File: config.mk
export PLATFORM = ihp-sg13g2
export DESIGN_NAME = compute_t
export DESIGN_NICKNAME = d
export VERILOG_FILES = /design/src/rtl/compute_t_pkg.sv /design/src/rtl/idct_c_rom.sv /design/src/rtl/compute_t.sv
export SDC_FILE = /design/constraint.sdc
export NUM_CORES = 1
export LEC_CHECK = 0
export BUFFER_PORTS_ARGS = -buffer_cell sg13g2_buf_4
export CORE_UTILIZATION = 40
export CTS_BUF_LIST = sg13g2_buf_2
export DETAILED_ROUTE_END_ITERATION = 8
export PLACE_DENSITY = 0.66
export SYNTH_ARGS = -nofsm -noshare
export SYNTH_HDL_FRONTEND = slang
export SYNTH_SLANG_ARGS = --single-unit
File: constraint.sdc
create_clock -name CLOCK_50_I -period 4.6 [get_ports CLOCK_50_I]
set_input_delay 0.23 -clock CLOCK_50_I [delete_from_list [all_inputs] [get_ports CLOCK_50_I]]
set_output_delay 0.23 -clock CLOCK_50_I [all_outputs]
set_load 0.02 [all_outputs]
File: src/rtl/compute_t_pkg.sv
// rtl/compute_t_pkg.sv - shared IDCT constants: FSM encodings, widths and the C coefficient table
package compute_t_pkg;

  localparam int CT_ACC_W   = 40;
  localparam int CT_T_SHIFT = 8;

  typedef logic [1:0] ct_state_t;

  localparam ct_state_t S_CT_IDLE  = 2'd0;
  localparam ct_state_t S_CT_RUN   = 2'd1;
  localparam ct_state_t S_CT_FLUSH = 2'd2;
  localparam ct_state_t S_CT_DONE  = 2'd3;

  // DCT basis scaled by 4096/sqrt(8); row index is the frequency k, column index the sample c
  localparam logic signed [15:0] IDCT_C [0:7][0:7] = '{
    '{ 16'sd1448,  16'sd1448,  16'sd1448,  16'sd1448,  16'sd1448,  16'sd1448,  16'sd1448,  16'sd1448},
    '{ 16'sd2008,  16'sd1702,  16'sd1137,  16'sd399,  -16'sd399,  -16'sd1137, -16'sd1702, -16'sd2008},
    '{ 16'sd1892,  16'sd783,  -16'sd783,  -16'sd1892, -16'sd1892, -16'sd783,   16'sd783,   16'sd1892},
    '{ 16'sd1702, -16'sd399,  -16'sd2008, -16'sd1137,  16'sd1137,  16'sd2008,  16'sd399,  -16'sd1702},
    '{ 16'sd1448, -16'sd1448, -16'sd1448,  16'sd1448,  16'sd1448, -16'sd1448, -16'sd1448,  16'sd1448},
    '{ 16'sd1137, -16'sd2008,  16'sd399,   16'sd1702, -16'sd1702, -16'sd399,   16'sd2008, -16'sd1137},
    '{ 16'sd783,  -16'sd1892,  16'sd1892, -16'sd783,  -16'sd783,   16'sd1892, -16'sd1892,  16'sd783},
    '{ 16'sd399,  -16'sd1137,  16'sd1702, -16'sd2008,  16'sd2008, -16'sd1702,  16'sd1137, -16'sd399}
  };

  function automatic logic signed [15:0] idct_coef(input logic [2:0] k, input logic [2:0] c);
    return IDCT_C[k][c];
  endfunction

endpackage

File: src/rtl/idct_c_rom.sv
// rtl/idct_c_rom.sv - combinational lookup of C[k][c]
module idct_c_rom
  import compute_t_pkg::*;
(
  input  logic        [2:0]  k_i,
  input  logic        [2:0]  c_i,
  output logic signed [15:0] coef_o
);

  assign coef_o = idct_coef(k_i, c_i);

endmodule

File: src/rtl/compute_t.sv
// rtl/compute_t.sv - computes T = S' x C for one 8x8 block, S' from DPRAM0, T to DPRAM1
// Two-stage pipe: address issue, then multiply-accumulate with a registered write on the 8th term.
module compute_t
  import compute_t_pkg::*;
#(
  parameter int ACC_W   = CT_ACC_W,
  parameter int T_SHIFT = CT_T_SHIFT
) (
  input  logic        CLOCK_50_I,
  input  logic        Resetn,
  input  logic        CT_start,
  output logic        CT_done,
  output logic [6:0]  CT_read_address,
  input  logic [31:0] CT_read_data,
  output logic [5:0]  CT_write_address,
  output logic [31:0] CT_write_data,
  output logic        CT_write_enable
);

  ct_state_t state_q, state_d;
  logic [8:0]  idx_q, idx_d;            // {r, c, k} of the address being issued
  logic        flush_q, flush_d;
  logic        pipe_vld_q, pipe_vld_d;
  logic [8:0]  pipe_idx_q, pipe_idx_d;  // {r, c, k} of the data arriving this cycle
  logic signed [ACC_W-1:0] acc_q, acc_d;
  logic        we_q, we_d;
  logic [5:0]  waddr_q, waddr_d;
  logic [31:0] wdata_q, wdata_d;

  logic signed [15:0]      s_val;
  logic signed [15:0]      coef;
  logic signed [31:0]      prod;
  logic signed [ACC_W-1:0] prod_ext;
  logic signed [ACC_W-1:0] acc_base;
  logic signed [ACC_W-1:0] sum;
  logic signed [ACC_W-1:0] sum_sh;
  logic                    unused_bits;

  idct_c_rom u_c_rom (
    .k_i    (pipe_idx_q[2:0]),
    .c_i    (pipe_idx_q[5:3]),
    .coef_o (coef)
  );

  assign s_val    = CT_read_data[15:0];
  assign prod     = s_val * coef;
  assign prod_ext = ACC_W'(prod);
  assign acc_base = (pipe_idx_q[2:0] == 3'd0) ? '0 : acc_q;
  assign sum      = acc_base + prod_ext;
  assign sum_sh   = sum >>> T_SHIFT;

  assign unused_bits = ^{CT_read_data[31:16], sum_sh[ACC_W-1:32]};

  always_comb begin
    state_d    = state_q;
    idx_d      = idx_q;
    flush_d    = flush_q;
    pipe_vld_d = 1'b0;
    pipe_idx_d = pipe_idx_q;
    acc_d      = acc_q;
    we_d       = 1'b0;
    waddr_d    = waddr_q;
    wdata_d    = wdata_q;

    case (state_q)
      S_CT_IDLE: begin
        if (CT_start) state_d = S_CT_RUN;
      end
      S_CT_RUN: begin
        pipe_vld_d = 1'b1;
        pipe_idx_d = idx_q;
        idx_d      = idx_q + 9'd1;
        flush_d    = 1'b0;
        if (idx_q == 9'd511) state_d = S_CT_FLUSH;
      end
      S_CT_FLUSH: begin
        flush_d = 1'b1;
        if (flush_q) state_d = S_CT_DONE;
      end
      default: begin
        state_d = S_CT_IDLE;
      end
    endcase

    if (pipe_vld_q) begin
      acc_d = sum;
      if (pipe_idx_q[2:0] == 3'd7) begin
        we_d    = 1'b1;
        waddr_d = pipe_idx_q[8:3];
        wdata_d = sum_sh[31:0];
      end
    end
  end

  always_ff @(posedge CLOCK_50_I) begin
    if (!Resetn) begin
      state_q    <= S_CT_IDLE;
      idx_q      <= '0;
      flush_q    <= 1'b0;
      pipe_vld_q <= 1'b0;
      pipe_idx_q <= '0;
      acc_q      <= '0;
      we_q       <= 1'b0;
      waddr_q    <= '0;
      wdata_q    <= '0;
    end else begin
      state_q    <= state_d;
      idx_q      <= idx_d;
      flush_q    <= flush_d;
      pipe_vld_q <= pipe_vld_d;
      pipe_idx_q <= pipe_idx_d;
      acc_q      <= acc_d;
      we_q       <= we_d;
      waddr_q    <= waddr_d;
      wdata_q    <= wdata_d;
    end
  end

  // Row r of S' lives at {1, r, k}; the column counter does not affect the read address
  assign CT_read_address  = {1'b1, idx_q[8:6], idx_q[2:0]};
  assign CT_done          = (state_q == S_CT_DONE);
  assign CT_write_enable  = we_q;
  assign CT_write_address = waddr_q;
  assign CT_write_data    = wdata_q;

endmodule

==> impl_metrics.yaml, run 1 <==
floorplanning:
  n_tap_cell: 0
  dieWidth_um: 380
  start_util_pct: 40.6
  dieArea_um2: 144000
  rows: 90
  io_pins: 82
  core_um2: 117000
  die_h_um: 380
grt:
  grt_first_pass_wirelength_um: 209000
  grt_pass1_vias: 31700
  grt_max_degree: 17
  grt_overflow: 0
  grtUsageTotal_pct: 12.0
  antenna_found_initial: 0
critical_path:
  reg2reg_depth: 42
  rr_startpoint: "pipe_idx_q[2]"
  start_kind: "register"
  cp_max_fo: 8
  worstPathRequired_ns: 4.92
  path_class: "reg -> reg"
  arrival_ns: 5.54
  rr_endpoint: "acc_q[24]"
  crit_path_frequent_cell: "o21ai_1"
  critPathSlowestCell: "dfrbpq_2"
  cp-startpoint: "pipe_idx_q[2]"
  rrSetupSlack_ns: -0.62
  cp-end-kind: "register"
  slowest_delay_ns: 0.26
sta:
  relSlewSlack_pct: 54.5
  fmaxAchievable_mhz: 191
  fin_skew_ns: 0.0362
  tns_ns: -16.49
  rsz0062_at_grt: "true"
  drv_fanout: 1
  tightest_slew_ns: 1.14
  fin_crit_sh_pct: 114
  hold_ws_ns: 0.0987
  layout_min_cycle_time_ns: 5.22
  setup_slack_ns: -0.624
  final-hold-violation-count: 0
  setup_viol: 44
  slew_violations: 0
route:
  dr_wl_metal4_um: 11000
  wl_metal2_um: 64100
  viasPerCell: 6.01
  drtIter0Drc: 2636
  dr.pass1.iters: 5
  drt-wirelength-per-cell_um: 24.3
  top_layer: "Metal5"
  routed_wl_um: 137000
  num_vias: 33800
  metal3WireLength_um: 61000
  route.detailed.drc: 0
  ant_nets: 0
final_layout:
  fin_util_pct: 49.8
  fin_area_um2: 58300
  nFillCells: 7464
  syn_to_final_growth_pct: 22.6
  drive_above_1_share_pct: 11.1
  nets: 5653
  num_antenna_cells: 0
worst_hold_path:
  min_path_type: "in -> reg"
  min_to: "state_q[0]"
  min_path_cells: 5
  worstHoldStart: "CT_start"
cts:
  clk_pin_slew_ns: 0.12
  cts_tree: "built"
  cts_buffer_depth: 2
  cts-htree-levels: 4
  cts_made_buffers: 17
  clk_latency_ns: 0.43
  ctsRootBufferMaster: "buf_2"
  cts_sinks: 101
logic_synthesis:
  synth_cell_type_count: 43
  yosys.cell_count.top_type: "nand2_1"
  yosys_most_used_dff: "dfrbpq_1"
  synth_area_leaders: "xnor2_1 (14%), dfrbpq_1 (10%), o21ai_1 (7.5%)"
  synth_top_area_share_pct: 13.9
  ys_seq_area_share_pct: 10.4
  synth_commonest_cells: "nand2_1 (474), xnor2_1 (456), nor2_1 (421)"
  synth.yosys.warnings: 1
  yosysTopAreaCell: "xnor2_1"
  synthCells: 4243
  syn_area_per_cell_um2: 11.2
  syn-cell-area_um2: 47600
  synth-seq-cells: 101
placement:
  dp_hpwl_um: 114000
  gp_congestion: 0.563
  preCtsSetupSlack_ns: -0.762
  portBuffers: 64
  dpl-instance-area_um2: 55800
flow_run:
  drv_cap: 0
power_and_ir_drop:
  p_leak_nw: 3900
  ir_drop_v: 0.00754
  power_density_nw_per_um2: 122
status:
  violations: "fanout limit, setup timing"
  outcome: "finished, violations left"
==> per-stage QoR <==
step                std cells  power, W
floorplan                4344   0.00443
finish                   5627   0.00710
CTS                      5574   0.00689
detailed placement       5410   0.00634
global placement         5410   0.00629
global route             5627   0.00765
==> worst max-delay path by stage <==
stage	slack, ns	cells past startpoint	end
after floorplan	0.20	39	CT_write_data[16]
after global placement	-0.65	36	CT_write_data[16]
after detailed placement	-0.76	36	CT_write_data[16]
after CTS	-0.35	37	acc_q[34]
after global routing	-0.91	39	CT_write_data[16]
final	-0.62	42	acc_q[24]
==> cells in the final DEF (no fill, tap or decap), drive strengths merged <==
master / count
tiehi: 102
nand4: 47
o21ai: 394
xor2: 143
a21oi: 392
nand3b: 29
nand3: 147
a22oi: 110
nor2: 436
xnor2: 456
nor3: 117
mux2: 37
and3: 37
nand2: 483
and2: 102
nor2b: 73
dlygate4sd3: 1
or2: 72
nor4: 40
a21o: 122
a221oi: 102
or3: 25
nand2b: 101
or4: 6
inv: 92
dfrbpq: 101
mux4: 2
and4: 12
buf: 1846
==> power by group <==
part	internal, W	total (W)	switching, W
registers	0.00127	0.00135	0.0000781
clock network	0.0000803	0.000309	0.000226
logic	0.00257	0.00545	0.00288
==> sequential cells by signal (all words and copies together), names as in the netlist <==
signal / cells
idx_q: 9
acc_q: 40
pipe_vld_q: 1
pipe_idx_q: 9
CT_write_enable: 1
CT_write_data: 32
state_q: 2
flush_q: 1
CT_write_address: 6
==> area by class of cell <==
class | instances | area [µm²] | share of cell area [%]
Clock buffer | 17 | 154 | 0.264
Inverter | 81 | 463 | 0.793
Sequential cell | 101 | 4960 | 8.50
Tie cell | 102 | 740 | 1.27
Multi-Input combinational cell | 3485 | 36300 | 62.2
Timing Repair Buffer | 1830 | 15700 | 26.9
Clock inverter | 11 | 59.9 | 0.103
==> worst max-delay path, delay by kind of cell (launching register included) <==
| family | cells | cell delay, ns |
|---|---|---|
| AOI/OAI and AO/OA | 17 | 1.95 |
| buffers and inverters | 13 | 1.33 |
| and+or+nand+nor | 8 | 0.98 |
| xor gates and xnor gates | 3 | 0.51 |
| DFF | 1 | 0.26 |
| muxes | 1 | 0.09 |
==> layer usage <==
layer / vias up / global-route usage, %
Metal4: 52 / 0.882
Metal2: 15100 / 28.4
Metal1: 17000 / -
Metal5: - / 0.0641
Metal3: 1655 / 19.6
==> kinds of logic (layout without fill, tap and decap cells) <==
| kind of cell | count (synthesis) | after routing | synth area share, % |
|---|---|---|---|
| buffers and inverters | 656 | 1939 | 14.4 |
| AO/OA/AOI/OAI | 1120 | 1120 | 24.1 |
| flip-flops | 101 | 101 | 10.4 |
| AND/OR/NAND/NOR | 1727 | 1727 | 31.2 |
| multiplexers | 39 | 39 | 1.58 |
| XOR/XNOR | 599 | 599 | 18.3 |
| other | 1 | 102 | 0.0153 |
==> timing repair <==
| action | in CTS | in global routing |
|---|---|---|
| hold buffers | 1 | 0 |
| hold endpoints to repair | 5 | 0 |
| pin swaps | 150 | 149 |
| setup endpoints to repair | 44 | 56 |
| setup buffers | 158 | 93 |
| gates resized for setup | 103 | 87 |
No activity file was read; power rests on OpenSTA's default activity.
==> run 2: changes to the inputs <==
Clock period 4.6 ns to 4.3 ns, I/O delays scaled along.
==> run 2 against run 1 <==
Compared with the run above:
- the run still ends with fanout limit, setup timing unresolved
- hold slack got worse by 0.016 ns
- via count up 0.11%
- critical endpoint is now CT_write_data[23]
- clock power increased by 6%
- critical path type unchanged
- die area unchanged
==> impl_metrics.yaml, run 2 (same netlist as run 1, synthesis figures left out) <==
status:
  outcome: "finished, violations left"
  violations: "fanout limit, setup timing"
critical_path:
  critPathSlowestCell: "a221oi_1"
  slowest_delay_ns: 0.27
  path_class: "reg -> reg"
  arrival_ns: 5.70
  worstPathRequired_ns: 4.58
  start_kind: "register"
  cp-end-kind: "register"
  crit_path_frequent_cell: "buf_1"
  cp_max_fo: 8
grt:
  grt_overflow: 0
  grt_max_degree: 17
  grt_first_pass_wirelength_um: 211000
  grt_pass1_vias: 31800
  antenna_found_initial: 0
  grtUsageTotal_pct: 12.1
power_and_ir_drop:
  intPower_w: 0.00437
  p_sw_w: 0.00347
  swShare_pct: 44.2
  p_leak_nw: 3920
  p_clk_share_pct: 4.2
  power_frac_seq_pct: 18.4
  power_density_nw_per_um2: 134
  p_comb_share_pct: 77.5
  total_power_w: 0.00784
  ir_drop_v: 0.0153
final_layout:
  num_antenna_cells: 0
  fin_area_um2: 58500
  drive_above_1_share_pct: 11.1
  largest_reg_flops: 40
  regMostFlops: "acc_q"
  final_common_cell: "buf_1"
  final_cell_mix: "buf_1 (1435), nand2_1 (468), xnor2_1 (456), o21ai_1 (394), nor2_1 (393)"
  nets: 5688
  syn_to_final_growth_pct: 22.9
sta:
  layout_min_cycle_time_ns: 5.42
  setup_viol: 48
  fin_skew_ns: 0.0303
  drv_fanout: 1
  slew_violations: 0
  relSlewSlack_pct: 72.6
  fmaxAchievable_mhz: 184
  final-hold-violation-count: 0
  tightest_slew_ns: 0.688
  fin_crit_sh_pct: 126
  setup_slack_ns: -1.12
  rsz0062_at_grt: "true"
floorplanning:
  rows: 90
  dieArea_um2: 144000
  start_util_pct: 40.6
  n_tap_cell: 0
  io_pins: 82
  die_h_um: 380
  dieWidth_um: 380
  core_um2: 117000
cts:
  clk_pin_slew_ns: 0.10
  cts-htree-levels: 4
  cts_buffer_depth: 2
  cts_sinks: 101
  cts_made_buffers: 17
  clk_latency_ns: 0.42
  ctsRootBufferMaster: "buf_2"
  cts_tree: "built"
placement:
  portBuffers: 64
  preCtsSetupSlack_ns: -0.974
  dp_hpwl_um: 114000
  dpl-instance-area_um2: 56200
  gp_congestion: 0.581
worst_hold_path:
  min_path_type: "in -> reg"
route:
  routed_wl_um: 137000
  drt-wirelength-per-cell_um: 24.2
  route.detailed.drc: 0
  wl_metal2_um: 64100
  drtIter0Drc: 2431
  viasPerCell: 5.98
  num_vias: 33900
  metal3WireLength_um: 60600
  dr_wl_metal4_um: 11800
  top_layer: "Metal5"
  dr.pass1.iters: 5
  ant_nets: 0
flow_run:
  drv_cap: 0
run 2: cell count changes in the layout (fill, tap and decap cells not counted), sizes merged:
cell / delta
buf: +35
run 2: power by group through the flow:
stage / Sequential (W) / Clock (W) / Combinational, W
final: 0.00144 / 0.000326 / 0.00607
after global routing: 0.00145 / 0.000371 / 0.00671
after CTS: 0.00144 / 0.000336 / 0.00593
after detailed placement: 0.00147 / 0 / 0.00542
after global placement: 0.00147 / 0 / 0.00533
after floorplan: 0.00140 / 0 / 0.00335
run 2: worst paths after layout:
check | slack [ns] | cells past startpoint | start | endpoint
worst max-delay path | -1.12 | 40 | pipe_idx_q[4] | CT_write_data[23]
worst min register to register | 0.32 | 2 | pipe_idx_q[6] | CT_write_address[3]
worst max register to register | -1.12 | 40 | pipe_idx_q[4] | CT_write_data[23]
worst min-delay path | 0.08 | 5 | CT_start | state_q[0]
run 2: timing repair:
item | CTS | global route
setup buffers | 180 | 70
hold buffers | 1 | 0
gates resized for setup | 81 | 93
setup endpoints to repair | 50 | 54
endpoints found under the hold margin | 4 | 0
pin swaps | 121 | 124
gates cloned | 0 | 0
run 2: critical path: cells and delay by family (launching register included):
family	cells	cell delay [ns]
AOI/OAI and AO/OA	13	1.83
and+or+nand+nor	12	1.38
buffers and inverters	11	1.19
xor gates and xnor gates	4	0.65
DFF	1	0.23
run 2: metal layers:
layer / track usage (%) / vias to the layer above
Metal1: - / 17000
Metal2: 28.8 / 15000
Metal3: 19.6 / 1738
Metal4: 0.941 / 62
Metal5: 0.0356 / -
run 2: per-stage QoR:
step,util (%),hold slack (ns),std cells,TNS [ns]
floorplan,-,0.274,4344,-0.0343
global placement,48.0,0.291,5467,-28.28
detailed placement,48.0,0.295,5467,-31.68
CTS,49.5,0.0440,5656,-30.16
global route,49.9,0.0506,5662,-57.64
finish,49.9,0.0824,5662,-40.54
run 2: cell type report:
class	instances	area [µm²]
multi-input combinational	3485	36200
inverter	81	461
clock inverter	11	59.9
sequential	101	4960
clock buffer	17	154
tie	102	740
fill	7350	58600
timing repair buffer	1865	15900
